==> config.mk <==
export PLATFORM = asap7
export DESIGN_NAME = snake_body_streamer_flat
export DESIGN_NICKNAME = d
export VERILOG_FILES = /design/src/rtl/snake_body_streamer_pkg.sv /design/src/rtl/snake_body_streamer_if.sv /design/src/rtl/snake_body_streamer_next_head.sv /design/src/rtl/snake_body_streamer.sv /design/src/flat_wrapper.sv
export SDC_FILE = /design/constraint.sdc
export NUM_CORES = 1
export LEC_CHECK = 0
export BUFFER_PORTS_ARGS = -buffer_cell BUFx2_ASAP7_75t_R
export CORE_MARGIN = 0.5
export CORE_UTILIZATION = 60
export CORNER = BC
export DETAILED_ROUTE_END_ITERATION = 8
export GPL_TIMING_DRIVEN = 0
export PLACE_DENSITY = 0.8
export SLEW_MARGIN = 20
export SYNTH_ARGS = -nofsm -noshare
export SYNTH_HDL_FRONTEND = slang
export SYNTH_SLANG_ARGS = --single-unit
==> constraint.sdc <==
# times in ps, capacitances in fF
create_clock -name clock_25 -period 494 [get_ports clock_25]
set_input_delay 49.4 -clock clock_25 [delete_from_list [all_inputs] [get_ports clock_25]]
set_output_delay 49.4 -clock clock_25 [all_outputs]
set_load 2 [all_outputs]
==> src/rtl/snake_body_streamer_pkg.sv <==
// Shared parameters, encodings and types for the snake body streamer.
// Optional feature macro: SNAKE_WRAP_EN (head wraps at grid edges instead of wall collision).
`ifndef PIXEL_DISPLAY_BIT
`define PIXEL_DISPLAY_BIT 9
`endif

package snake_body_streamer_pkg;

    localparam int unsigned MAX_LEN     = 15;
    localparam int unsigned COORD_W     = 7;
    localparam int unsigned GRID_W      = 80;
    localparam int unsigned GRID_H      = 60;
    localparam int unsigned START_X     = 40;
    localparam int unsigned START_Y     = 30;
    localparam int unsigned START_LEN   = 2;
    localparam int unsigned STREAM_LINE = 480;
    localparam int unsigned PIX_W       = `PIXEL_DISPLAY_BIT + 1;
    localparam int unsigned LEN_W       = 4;
    localparam int unsigned DIR_W       = 2;

    localparam logic [DIR_W-1:0] DIR_RIGHT = 2'b00;
    localparam logic [DIR_W-1:0] DIR_LEFT  = 2'b01;
    localparam logic [DIR_W-1:0] DIR_UP    = 2'b10;
    localparam logic [DIR_W-1:0] DIR_DOWN  = 2'b11;

    localparam logic [1:0] ST_IDLE   = 2'd0;
    localparam logic [1:0] ST_STREAM = 2'd1;
    localparam logic [1:0] ST_CHECK  = 2'd2;
    localparam logic [1:0] ST_SHIFT  = 2'd3;

    typedef struct packed {
        logic [COORD_W-1:0] x;
        logic [COORD_W-1:0] y;
    } coord_t;

    // Start-of-game position of segment i: a horizontal line ending at the head.
    function automatic coord_t start_seg(input int unsigned i);
        coord_t c;
        c.x = COORD_W'(START_X - i);
        c.y = COORD_W'(START_Y);
        return c;
    endfunction

endpackage

==> src/rtl/snake_body_streamer_if.sv <==
// Body-segment stream from the snake store to the graphic wrapper.
interface snake_body_streamer_if;
    import snake_body_streamer_pkg::*;

    logic [COORD_W-1:0] snake_body_x;
    logic [COORD_W-1:0] snake_body_y;
    logic               en_snake_body;
    logic [LEN_W-1:0]   snake_length;

    modport master (output snake_body_x, output snake_body_y,
                    output en_snake_body, output snake_length);
    modport slave  (input  snake_body_x, input  snake_body_y,
                    input  en_snake_body, input  snake_length);
endinterface

==> src/rtl/snake_body_streamer_next_head.sv <==
// Combinational one-block head step; edge handling depends on SNAKE_WRAP_EN.
module snake_body_streamer_next_head
    import snake_body_streamer_pkg::*;
(
    input  coord_t           head_i,
    input  logic [DIR_W-1:0] dir_i,
    output coord_t           next_c,
    output logic             wall_hit_c
);

    // Step the head one block, wrapping or flagging a wall hit at the grid edge.
    always_comb begin
        next_c     = head_i;
        wall_hit_c = 1'b0;
        case (dir_i)
            DIR_RIGHT: begin
                if (head_i.x == COORD_W'(GRID_W - 1)) begin
`ifdef SNAKE_WRAP_EN
                    next_c.x = '0;
`else
                    wall_hit_c = 1'b1;
`endif
                end else begin
                    next_c.x = head_i.x + COORD_W'(1);
                end
            end
            DIR_LEFT: begin
                if (head_i.x == '0) begin
`ifdef SNAKE_WRAP_EN
                    next_c.x = COORD_W'(GRID_W - 1);
`else
                    wall_hit_c = 1'b1;
`endif
                end else begin
                    next_c.x = head_i.x - COORD_W'(1);
                end
            end
            DIR_UP: begin
                if (head_i.y == '0) begin
`ifdef SNAKE_WRAP_EN
                    next_c.y = COORD_W'(GRID_H - 1);
`else
                    wall_hit_c = 1'b1;
`endif
                end else begin
                    next_c.y = head_i.y - COORD_W'(1);
                end
            end
            default: begin
                if (head_i.y == COORD_W'(GRID_H - 1)) begin
`ifdef SNAKE_WRAP_EN
                    next_c.y = '0;
`else
                    wall_hit_c = 1'b1;
`endif
                end else begin
                    next_c.y = head_i.y + COORD_W'(1);
                end
            end
        endcase
    end

endmodule

==> src/rtl/snake_body_streamer.sv <==
// Snake segment store: move/collision sequencing and once-per-frame body streaming.
// Optional feature macro: SNAKE_WRAP_EN (wrap at grid edges; wall_collision stays 0).
module snake_body_streamer
    import snake_body_streamer_pkg::*;
(
    input  logic                clock_25,
    input  logic                reset,
    input  logic [PIX_W-1:0]    X,
    input  logic [PIX_W-1:0]    Y,
    input  logic                move_tick,
    input  logic [DIR_W-1:0]    direction,
    input  logic                grow,
    input  logic                game_restart,
    output logic [COORD_W-1:0]  snake_head_x,
    output logic [COORD_W-1:0]  snake_head_y,
    output logic                self_collision,
    output logic                wall_collision,
    snake_body_streamer_if.master body_if
);

    logic [1:0]       state_q, state_d;
    coord_t           seg_q [MAX_LEN];
    coord_t           seg_d [MAX_LEN];
    logic [LEN_W-1:0] length_q, length_d;
    logic [LEN_W-1:0] idx_q, idx_d;
    logic [DIR_W-1:0] cur_dir_q, cur_dir_d;
    logic             frozen_q, frozen_d;
    logic             pending_q, pending_d;
    logic             pend_grow_q, pend_grow_d;
    logic             chk_grow_q, chk_grow_d;
    logic             en_q, en_d;
    coord_t           body_q, body_d;
    logic             self_col_q, self_col_d;
    logic             wall_col_q, wall_col_d;

    coord_t           next_head_c;
    logic             wall_hit_c;
    logic             stream_trig_c;
    logic             tail_skip_c;
    logic             hit_c;

    snake_body_streamer_next_head u_next_head (
        .head_i     (seg_q[0]),
        .dir_i      (cur_dir_q),
        .next_c     (next_head_c),
        .wall_hit_c (wall_hit_c)
    );

    assign stream_trig_c = (X == PIX_W'(0)) && (Y == PIX_W'(STREAM_LINE));
    // Without growth the tail moves away this step, so it cannot be hit.
    assign tail_skip_c   = !chk_grow_q && (idx_q == length_q - LEN_W'(1));
    assign hit_c         = !tail_skip_c && (seg_q[idx_q] == next_head_c);

    // State and datapath registers.
    always_ff @(posedge clock_25 or negedge reset) begin
        if (!reset) begin
            state_q     <= ST_IDLE;
            for (int unsigned i = 0; i < MAX_LEN; i++) seg_q[i] <= start_seg(i);
            length_q    <= LEN_W'(START_LEN);
            idx_q       <= '0;
            cur_dir_q   <= DIR_RIGHT;
            frozen_q    <= 1'b0;
            pending_q   <= 1'b0;
            pend_grow_q <= 1'b0;
            chk_grow_q  <= 1'b0;
            en_q        <= 1'b0;
            body_q      <= '0;
            self_col_q  <= 1'b0;
            wall_col_q  <= 1'b0;
        end else begin
            state_q     <= state_d;
            seg_q       <= seg_d;
            length_q    <= length_d;
            idx_q       <= idx_d;
            cur_dir_q   <= cur_dir_d;
            frozen_q    <= frozen_d;
            pending_q   <= pending_d;
            pend_grow_q <= pend_grow_d;
            chk_grow_q  <= chk_grow_d;
            en_q        <= en_d;
            body_q      <= body_d;
            self_col_q  <= self_col_d;
            wall_col_q  <= wall_col_d;
        end
    end

    // Next-state and datapath updates: tick latch, stream, check, shift, restart.
    always_comb begin
        state_d     = state_q;
        seg_d       = seg_q;
        length_d    = length_q;
        idx_d       = idx_q;
        cur_dir_d   = cur_dir_q;
        frozen_d    = frozen_q;
        pending_d   = pending_q;
        pend_grow_d = pend_grow_q;
        chk_grow_d  = chk_grow_q;
        en_d        = 1'b0;
        body_d      = body_q;
        self_col_d  = 1'b0;
        wall_col_d  = 1'b0;

        if (move_tick && !pending_q) begin
            pending_d   = 1'b1;
            pend_grow_d = grow;
        end

        case (state_q)
            ST_IDLE: begin
                if (stream_trig_c) begin
                    state_d = ST_STREAM;
                    en_d    = 1'b1;
                    body_d  = seg_q[1];
                    idx_d   = LEN_W'(2);
                end else if (pending_q && !frozen_q) begin
                    state_d     = ST_CHECK;
                    idx_d       = LEN_W'(1);
                    chk_grow_d  = pend_grow_q;
                    pending_d   = move_tick;
                    pend_grow_d = grow;
                    if ((direction ^ DIR_LEFT) != cur_dir_q) cur_dir_d = direction;
                end
            end
            ST_STREAM: begin
                if (idx_q == length_q) begin
                    state_d = ST_IDLE;
                end else begin
                    en_d   = 1'b1;
                    body_d = seg_q[idx_q];
                    idx_d  = idx_q + LEN_W'(1);
                end
            end
            ST_CHECK: begin
                if (wall_hit_c) begin
                    wall_col_d = 1'b1;
                    frozen_d   = 1'b1;
                    state_d    = ST_IDLE;
                end else if (hit_c) begin
                    self_col_d = 1'b1;
                    frozen_d   = 1'b1;
                    state_d    = ST_IDLE;
                end else if (idx_q == length_q - LEN_W'(1)) begin
                    state_d = ST_SHIFT;
                end else begin
                    idx_d = idx_q + LEN_W'(1);
                end
            end
            default: begin
                for (int unsigned i = 1; i < MAX_LEN; i++) seg_d[i] = seg_q[i-1];
                seg_d[0] = next_head_c;
                if (chk_grow_q && (length_q != LEN_W'(MAX_LEN))) length_d = length_q + LEN_W'(1);
                state_d = ST_IDLE;
            end
        endcase

        if (game_restart) begin
            state_d     = ST_IDLE;
            for (int unsigned i = 0; i < MAX_LEN; i++) seg_d[i] = start_seg(i);
            length_d    = LEN_W'(START_LEN);
            idx_d       = '0;
            cur_dir_d   = DIR_RIGHT;
            frozen_d    = 1'b0;
            pending_d   = 1'b0;
            pend_grow_d = 1'b0;
            chk_grow_d  = 1'b0;
            en_d        = 1'b0;
            body_d      = '0;
            self_col_d  = 1'b0;
            wall_col_d  = 1'b0;
        end
    end

    assign snake_head_x          = seg_q[0].x;
    assign snake_head_y          = seg_q[0].y;
    assign self_collision        = self_col_q;
    assign wall_collision        = wall_col_q;
    assign body_if.snake_body_x  = body_q.x;
    assign body_if.snake_body_y  = body_q.y;
    assign body_if.en_snake_body = en_q;
    assign body_if.snake_length  = length_q;

endmodule

==> src/flat_wrapper.sv <==
// flat-port wrapper written by rule: the top's interface ports become plain ports
module snake_body_streamer_flat import snake_body_streamer_pkg::*;
  (clock_25, reset, X, Y, move_tick, direction, grow, game_restart, snake_head_x, snake_head_y, self_collision, wall_collision, body_if_snake_body_x, body_if_snake_body_y, body_if_en_snake_body, body_if_snake_length);
  snake_body_streamer_if body_if_i ();
  input  logic clock_25;
  input  logic reset;
  input  logic [PIX_W-1:0] X;
  input  logic [PIX_W-1:0] Y;
  input  logic move_tick;
  input  logic [DIR_W-1:0] direction;
  input  logic grow;
  input  logic game_restart;
  output logic [COORD_W-1:0] snake_head_x;
  output logic [COORD_W-1:0] snake_head_y;
  output logic self_collision;
  output logic wall_collision;
  output wire logic [$bits(body_if_i.snake_body_x)-1:0] body_if_snake_body_x;
  output wire logic [$bits(body_if_i.snake_body_y)-1:0] body_if_snake_body_y;
  output wire logic [$bits(body_if_i.en_snake_body)-1:0] body_if_en_snake_body;
  output wire logic [$bits(body_if_i.snake_length)-1:0] body_if_snake_length;
  assign body_if_snake_body_x = body_if_i.snake_body_x;
  assign body_if_snake_body_y = body_if_i.snake_body_y;
  assign body_if_en_snake_body = body_if_i.en_snake_body;
  assign body_if_snake_length = body_if_i.snake_length;
  snake_body_streamer u_core (.clock_25(clock_25), .reset(reset), .X(X), .Y(Y), .move_tick(move_tick), .direction(direction), .grow(grow), .game_restart(game_restart), .snake_head_x(snake_head_x), .snake_head_y(snake_head_y), .self_collision(self_collision), .wall_collision(wall_collision), .body_if(body_if_i));
endmodule
; Yosys cells after proc, flatten, opt, wreduce, memory -nomap -nowiden
; Index checks and enable logic that the tools add are counted.
[totals]
regBits = 243
input_bits = 27
[op_classes]
addsub = 7
n_lt_le_gt_ge = 1
n_eq_ne = 22
muxes = 73
bitwise_logic = 2
n_reduce_logical = 32
[op_table]
columns = cell, n
row1 = 2-to-1 mux 210 bit, 2
row2 = 2-to-1 mux 14 bit, 5
row3 = binary-select mux 14 bit (select 4 bit), 1
row4 = 2-to-1 mux 4 bit, 10
row5 = 2-to-1 mux 1 bit, 32
row6 = 2-to-1 mux 7 bit, 4
row7 = one-hot mux 14 bit (2 select lines), 1
row8 = one-hot mux 7 bit (2 select lines), 2
row9 = 2-to-1 mux 2 bit, 12
row10 = adder 7 x 1 -> 7 bit (second input constant), 2
row11 = == test 14 bit, 1
row12 = logical NOT 7 bit, 2
row13 = subtractor 7 x 1 -> 7 bit (second input constant), 2
row14 = != test 3 bit (second input constant), 4
row15 = one-hot mux 4 bit (3 select lines), 1
row16 = == test 10 x 9 -> 1 bit (second input constant), 1
row17 = logical NOT 10 bit, 1
row18 = nonzero test 2 bit, 5
row19 = AND reduction 3 bit, 3
row20 = adder 4 x 1 -> 4 bit (second input constant), 2
row21 = == test 4 bit, 2
row22 = == test 7 x 6 -> 1 bit (second input constant), 1
row23 = == test 7 bit (second input constant), 1
row24 = logical AND 1 bit, 6
row25 = other kinds (25), 34

; Depth between registers and ports, before layout
; Gate-level depths: netlist (run 1).
[depth]
word_depth = 10
mapped_depth = 14

; By module
; Synthesis (run 1) repeated with hierarchy kept, for this count alone.
[hier_totals]
cells_unflattened = 1240
hier_area_um2 = 195.357
[by_module_without_submodules]
columns = module, n_inst, cells_each, area_per_inst_um2
row1 = snake_body_streamer, 1, 1112, 183.008
row2 = snake_body_streamer_next_head, 1, 128, 12.349

; Least setup slack after synthesis (run 1)
; OpenSTA, ideal clock, no wires.
[synth_path]
kind = register to register
startpoint = register u_core.idx_q[1]
endpoint = register u_core.idx_q[1]
setup_time_ps = 5.7
t_arrival_ps = 314.9
path_slack_ps = 173.3
path_stages_with_launch = 13
path_buffers = 4
period_less_slack_ps = 320.7
cell_sequence = DFFASRHQNx1 > BUFx4f > BUFx3 > BUFx2 > OA211x2 > OA33x2 > NAND2x1 > XNOR2x2 > OR5x1 > OA21x2 > BUFx6f > OA21x2 > AO32x1
[synth_via]
elab_chain_len = 8
[synth_rtl]
columns = element, line_no
row1 = "start, declared", snake_body_streamer.sv:25  ; logic [LEN_W-1:0] idx_q, idx_d;
row2 = "start signal, assigned", snake_body_streamer.sv:74  ; idx_q <= idx_d;
row3 = NOT 4 -> 5 bit (not written as such), snake_body_streamer.sv:52  ; assign hit_c = !tail_skip_c && (seg_q[idx_q] == next_head_c);
row4 = binary-select mux 14 bit (select 4 bit), snake_body_streamer.sv:52
row5 = 2-to-1 mux 14 bit (not written as such) (2 in a row), snake_body_streamer.sv:52
row6 = == test 14 bit, snake_body_streamer.sv:52
row7 = logical AND 1 bit, snake_body_streamer.sv:52
row8 = != test 3 bit (no source line), -
row9 = AND reduction 6 bit (no source line), -
; Several ways; a longest one is shown, not always the timed one. The select of a mux whose other input is x is not followed.
; A chain may end at the register's enable or synchronous reset.

; Worst setup path after layout (run 1)
; Ends and elaborated chain as after synthesis.

==> results of run 1 <==
==> cell usage in the layout (no fill, tap or decap), types with 8 or more instances in the layout <==
cell type / n
NAND2x1: 119
OR2x2: 18
OAI22x1: 81
BUFx2: 183
BUFx8: 37
OR5x1: 8
OA211x2: 89
AO21x1: 49
TIEHIx1: 243
OA33x2: 14
INVx1: 153
OAI21x1: 13
AO32x1: 25
DFFASRHQNx1: 243
AO22x1: 27
OR4x1: 11
BUFx3: 14
AND2x2: 29
NOR2x1: 16
AND3x1: 26
AOI21x1: 11
OA21x2: 18
AOI22x1: 107
OR3x1: 31
XNOR2x2: 18
==> routing by layer <==
layer	vias to the layer above	global-route usage (%)	part of all wire, %
M7	-	0	0
M6	0	0	0
M5	0	4.21	3.9
M4	211	4.60	18
M3	1701	33.8	48
M2	8374	42.8	30
M1	5006	-	-
==> state kept, by name, indices dropped and copies added, names as in the netlist <==
register                      cells
u_core.self_collision             1
u_core.body_if.snake_length       4
u_core.wall_collision             1
u_core.body_if.snake_body_x       7
u_core.snake_head_x               7
u_core.frozen_q                   1
u_core.body_if.snake_body_y       7
u_core.body_if.en_snake_body      1
u_core.pending_q                  1
u_core.cur_dir_q                  2
u_core.state_q                    2
u_core.snake_head_y               7
u_core.idx_q                      4
u_core.pend_grow_q                1
u_core.chk_grow_q                 1
u_core.seg_q                    196
==> worst max-delay path, cell delays in order (launching register included) <==
cell and delay (ps):
DFFASRHQNx1 50, BUFx4f 25, BUFx3 26, BUFx2 31
OA211x2 29, OA33x2 34, NAND2x1 15, XNOR2x2 27
OR5x1 40, OA21x2 22, BUFx6f 15, OA21x2 20
AO32x1 23
==> layout make-up <==
| type | instances | share of cell area [%] |
|---|---|---|
| timing repair buffer | 71 | 2.74 |
| tap | 132 | 1.72 |
| tie | 243 | 4.74 |
| inverter | 156 | 3.07 |
| sequential | 243 | 41.1 |
| clock buffer | 49 | 3.35 |
| buffer | 127 | 4.39 |
| multi-input combinational | 749 | 38.9 |
==> power groups by stage <==
stage	registers (mW)	logic (mW)	clock network, mW
floorplan	0.558	0.530	0
global placement	0.560	0.661	0
detailed placement	0.559	0.668	0
CTS	0.547	0.672	0.638
global route	0.547	0.699	0.664
finish	0.547	0.686	0.642
==> metrics by stage <==
| step | hold WS (ps) | setup TNS, ps |
|---|---|---|
| 5_1_grt | 1.20 | 0 |
| 3_5_place_dp | 38.4 | 0 |
| 2_1_floorplan | 23.6 | 0 |
| 4_1_cts | 3.62 | 0 |
| 6_report | 6.06 | 0 |
| 3_3_place_gp | 38.3 | -3105 |
==> what timing repair did <==
action,in CTS,in global routing
setup endpoints to repair,0,0
hold buffers,7,0
endpoints found under the hold margin,24,0
==> cells by family after synthesis <==
kind of cell,after synthesis
AOI/OAI and AO/OA,454
xor gates and xnor gates,26
buffers and inverters,283
DFF,243
other,1
and+or+nand+nor,269
==> worst max path at each step <==
stage / start / endpoint
global placement: reset / u_core.seg_q[11]
CTS: u_core.idx_q[1] / u_core.idx_q[1]
detailed placement: u_core.idx_q[1] / u_core.idx_q[1]
floorplan: u_core.idx_q[1] / u_core.idx_q[1]
finish: u_core.idx_q[1] / u_core.idx_q[1]
global route: u_core.idx_q[2] / u_core.idx_q[1]
==> results.cfg, run 1 <==
[outcome]
status = completed

[route]
post_drt_wl_per_cell_microns = 2.95
via_per_inst = 8.64
m2_length_microns = 1560
dr_wl_m3_microns = 2500
wl_m4_microns = 960
drc = 0
drt_pre_antenna_iters = 4
drtAntennaViolNets = 0
wirelength_microns = 5230
drt_iter0_markers = 607
via_count = 15300

[yosys]
ys_warn_count = 1
yosysTopAreaCell = DFFASRHQNx1
synth.area.top_cells = DFFASRHQNx1, AOI22x1, OAI22x1
synth_most_common_cell = DFFASRHQNx1
async_reset_ff_share_pct = 100
yosys_register_bits = 243
synth_flop_cell = DFFASRHQNx1
synthXorXnorAreaFrac_pct = 2.14
synth_top_cell_area_share_pct = 47.0
synth_compound_area_share_pct = 29.9
synthSimpleGateAreaFrac_pct = 12.4
synthCells = 1276
synth_common_cells = DFFASRHQNx1, INVx1, NAND2x1, AOI22x1, BUFx2
synth.cell_area_sq_um = 196
synth.avg_cell_area_sq_um = 0.154
ys_seq_area_share_pct = 47.0
ys_types = 41
synth_comb_area_leader = compound AO/OA/AOI/OAI gates
synthAdderAreaFrac_pct = 0

[global_routing]
grt_max_degree = 87
grt_pass1_wl_microns = 7700
grt_overflow_total = 0
first_global_vias = 13200
grt_use_total_pct = 17.3

[power]
p_total_mw = 1.87
power_density_nw_per_um2 = 8370
switchingPower_mw = 0.668
sw_frac_of_total_pct = 35.6
leakagePower_nw = 118
internal-power_mw = 1.21
clkPwrFrac_pct = 34.2
irDropWorstVdd_mv = 3.11
seq_power_share_pct = 29.2
pwr-share-comb_pct = 36.6

[die]
io_pins = 62
die_h_microns = 19.1
num_rows = 66
die_x_microns = 19.1
initial_utilization_pct = 61.1
dieArea_sq_um = 364
coreArea_sq_um = 320

[place]
placedCellCount = 1714
dp_hpwl_microns = 3790
pre_cts_slack_ps = 132
gp_congestion = 0.626
portBuffers = 61
place_area_sq_um = 216

[final_layout]
stdcell_count = 1770
layout.nets = 1646
post-route-util_pct = 69.9
num-fill-cells = 1619
regArea_sq_um = 92.1
diodes = 0
post_route_cells_drive_above_1_share_pct = 27.4
multi_input_area_sq_um = 87.1
area_delta_synth_final_pct = 14.3
final_area_sq_um = 224

[timing]
slew_viol_final = 0
timing.final.crit_share_pct = 75.2
max_freq_ghz = 2.69
timing.slew.headroom_pct = 41.8
rsz0062_at_grt = no
tightest_slew_ps = 186
period_minus_slack_ps = 371
setup_viol = 0
fin_ws_ps = 123
worst_clock_skew_ps = 7.67
hold_viol = 0

[job]
cap_violations = 0

[clock_network]
clockRootBuffer = BUFx4
cts_resized = 0
clk_latency_ps = 78
htree_levels = 1
clk_pin_slew_ps = 13
numCtsBuffers = 28
clock-sinks = 243
max-clock-path-buffers = 3
cts_tree = done
postCtsSetupBuffers = 0

[critical_path]
r2r-start = u_core.idx_q[1]
path_max_fanout = 10
r2r_slack_ps = 123
cp.required_ps = 565
r2r-end = u_core.idx_q[1]
r2r_cells = 12
critPathKind = reg2reg
cp.arrival_ps = 442
start_kind = flip-flop
end_kind = flip-flop

[min_path]
hold_class = in2reg
hp-start = grow
hold_path_end = u_core.pend_grow_q
hold_path_depth = 3
Note: power is estimated with default switching activity, not from simulation.
==> run 2, diff against run 1 <==
- CORE_UTILIZATION: 60 -> 56
- PLACE_DENSITY: 0.8 -> 0.78
- clock period: 494 -> 340 ps (I/O delays scaled with it)
==> results.cfg, run 2 (synthesis results as in run 1) <==
[die]
io_pins = 62
die_h_microns = 19.7
num_rows = 69
initial_utilization_pct = 56.5
coreArea_sq_um = 347
die_x_microns = 19.7
dieArea_sq_um = 388

[clock_network]
max-clock-path-buffers = 3
clk_latency_ps = 78
clockRootBuffer = BUFx4
cts_tree = done
clock-sinks = 243
numCtsBuffers = 29
htree_levels = 1
clk_pin_slew_ps = 12

[power]
pwr-share-comb_pct = 36.4
switchingPower_mw = 0.999
clkPwrFrac_pct = 35.7
internal-power_mw = 1.85
leakagePower_nw = 123
sw_frac_of_total_pct = 35.0
irDropWorstVdd_mv = 3.30
seq_power_share_pct = 27.9
power_density_nw_per_um2 = 12500

[critical_path]
crit_chain = BUFx4f > BUFx3 > NAND2x1 > OA211x2 > OA33x2 > NAND2x1 > XNOR2x2 > OR5x1 > OA21x2 > OA21x2 > AO32x1
cp.arrival_ps = 421
crit_path_max_incr_delay_ps = 57
start_kind = flip-flop
end_kind = flip-flop
cp_num_buf_inv = 2
path_max_fanout = 10
cp.required_ps = 412
critPathSlowestCell = DFFASRHQNx1
critPathKind = reg2reg
path_delay_family = compound AO/OA/AOI/OAI gates

[final_layout]
diodes = 0
area_delta_synth_final_pct = 16.2
post_route_cells_drive_above_1_share_pct = 28.4
layout.nets = 1663
multi_input_area_sq_um = 87.3
layout_common_cells = DFFASRHQNx1, TIEHIx1, BUFx2
final_area_sq_um = 228
largest_reg_flops = 196
stdcell_count = 1796
regArea_sq_um = 92.1
regMostFlops = u_core.seg_q
num-fill-cells = 1770

[timing]
timing.final.crit_share_pct = 103
timing.slew.headroom_pct = 35.7
slew_viol_final = 0
rsz0062_at_grt = yes
setup_viol = 5
tightest_slew_ps = 206
holdWs_ps = 2.78
max_freq_ghz = 2.86
period_minus_slack_ps = 350
fin_ws_ps = -9.56
hold_viol = 0
worst_clock_skew_ps = 7.60

[global_routing]
grt_max_degree = 89
grt_use_total_pct = 16.4
grt_pass1_wl_microns = 7790
first_global_vias = 13300
grt_overflow_total = 0

[min_path]
hold_class = in2reg

[job]
cap_violations = 0

[place]
place_area_sq_um = 216
portBuffers = 61
dp_hpwl_microns = 3820
gp_congestion = 0.632
placedCellCount = 1720

[outcome]
status = complete, but fails checks
violations = setup timing

[route]
via_count = 15400
post_drt_wl_per_cell_microns = 2.96
drt_iter0_markers = 540
drt_pre_antenna_iters = 4
drc = 0
via_per_inst = 8.58
wl_m4_microns = 982
wirelength_microns = 5320
dr_wl_m3_microns = 2470
m2_length_microns = 1600
drtAntennaViolNets = 0
[run 2: cell types whose count changed in the layout (fill, tap and decap cells not counted), moves of 4 or more]
| cell | delta |
|---|---|
| BUFx4f | +12 |
| BUFx6f | +9 |
| BUFx3 | +8 |
| BUFx12 | +4 |
| BUFx2 | -12 |
[run 2: worst min-delay path: stages]
cell and delay [ps]:
BUFx2 10, BUFx2 15, NOR2x1 11, AOI211x1 12, OAI21x1 7
[run 2: timing repair]
item                       4_1_cts  5_1_grt
pin swaps                        5        3
setup endpoints to repair        6        6
hold endpoints to repair        45        2
gates resized for setup         60        0
hold buffers                    13        3
gates cloned                     0        0
setup buffers                    8        0
[run 2: power groups by stage]
stage	Combinational, mW	Clock (mW)	Sequential (mW)
2_1_floorplan	0.770	0	0.810
3_3_place_gp	0.962	0	0.814
3_5_place_dp	0.973	0	0.813
4_1_cts	1.02	1.01	0.796
5_1_grt	1.06	1.05	0.796
6_report	1.04	1.02	0.796
[run 2: cell type report]
class | instances | share of cell area (%)
Multi-Input combinational cell | 749 | 38.3
Tap cell | 138 | 1.77
Buffer | 126 | 4.77
Tie cell | 243 | 4.67
Timing Repair Buffer | 88 | 3.28
Inverter | 156 | 3.04
Sequential cell | 243 | 40.5
Clock buffer | 53 | 3.66
[run 2: path summary, 6_finish.rpt]
| path | slack, ps | depth (start not counted) | startpoint | endpoint |
|---|---|---|---|---|
| worst max register to register | -10 | 11 | u_core.idx_q[1] | u_core.idx_q[1] |
| max in group asynchronous | 121 | 8 | reset | u_core.seg_q[11] |
| worst min register to register | 37 | 1 | u_core.seg_q[47] | u_core.seg_q[33] |
| worst min-delay path | 3 | 5 | game_restart | u_core.state_q[0] |
| worst max-delay path | -10 | 11 | u_core.idx_q[1] | u_core.idx_q[1] |
| min in group asynchronous | 3 | 5 | reset | u_core.self_collision |
[run 2: layer usage]
layer / vias to the layer above / track usage, % / part of all wire, %
M1: 5044 / - / -
M2: 8430 / 39.5 / 30
M3: 1691 / 31.1 / 46
M4: 223 / 5.90 / 18
M5: 18 / 4.48 / 4.5
M6: 4 / 0 / 0.15
M7: - / 0.452 / 0.30
[run 2: per-stage QoR]
step / utilization, % / setup WS, ps / setup TNS, ps / power [mW]
after CTS: 65.5 / -4.81 / -7.23 / 2.82
after global routing: 65.6 / -15.0 / -58.6 / 2.90
after floorplan: - / 19.3 / 0 / 1.58
after detailed placement: 62.3 / -26.1 / -113 / 1.79
final: 65.6 / -9.56 / -27.1 / 2.85
after global placement: 61.9 / -204 / -25147 / 1.78
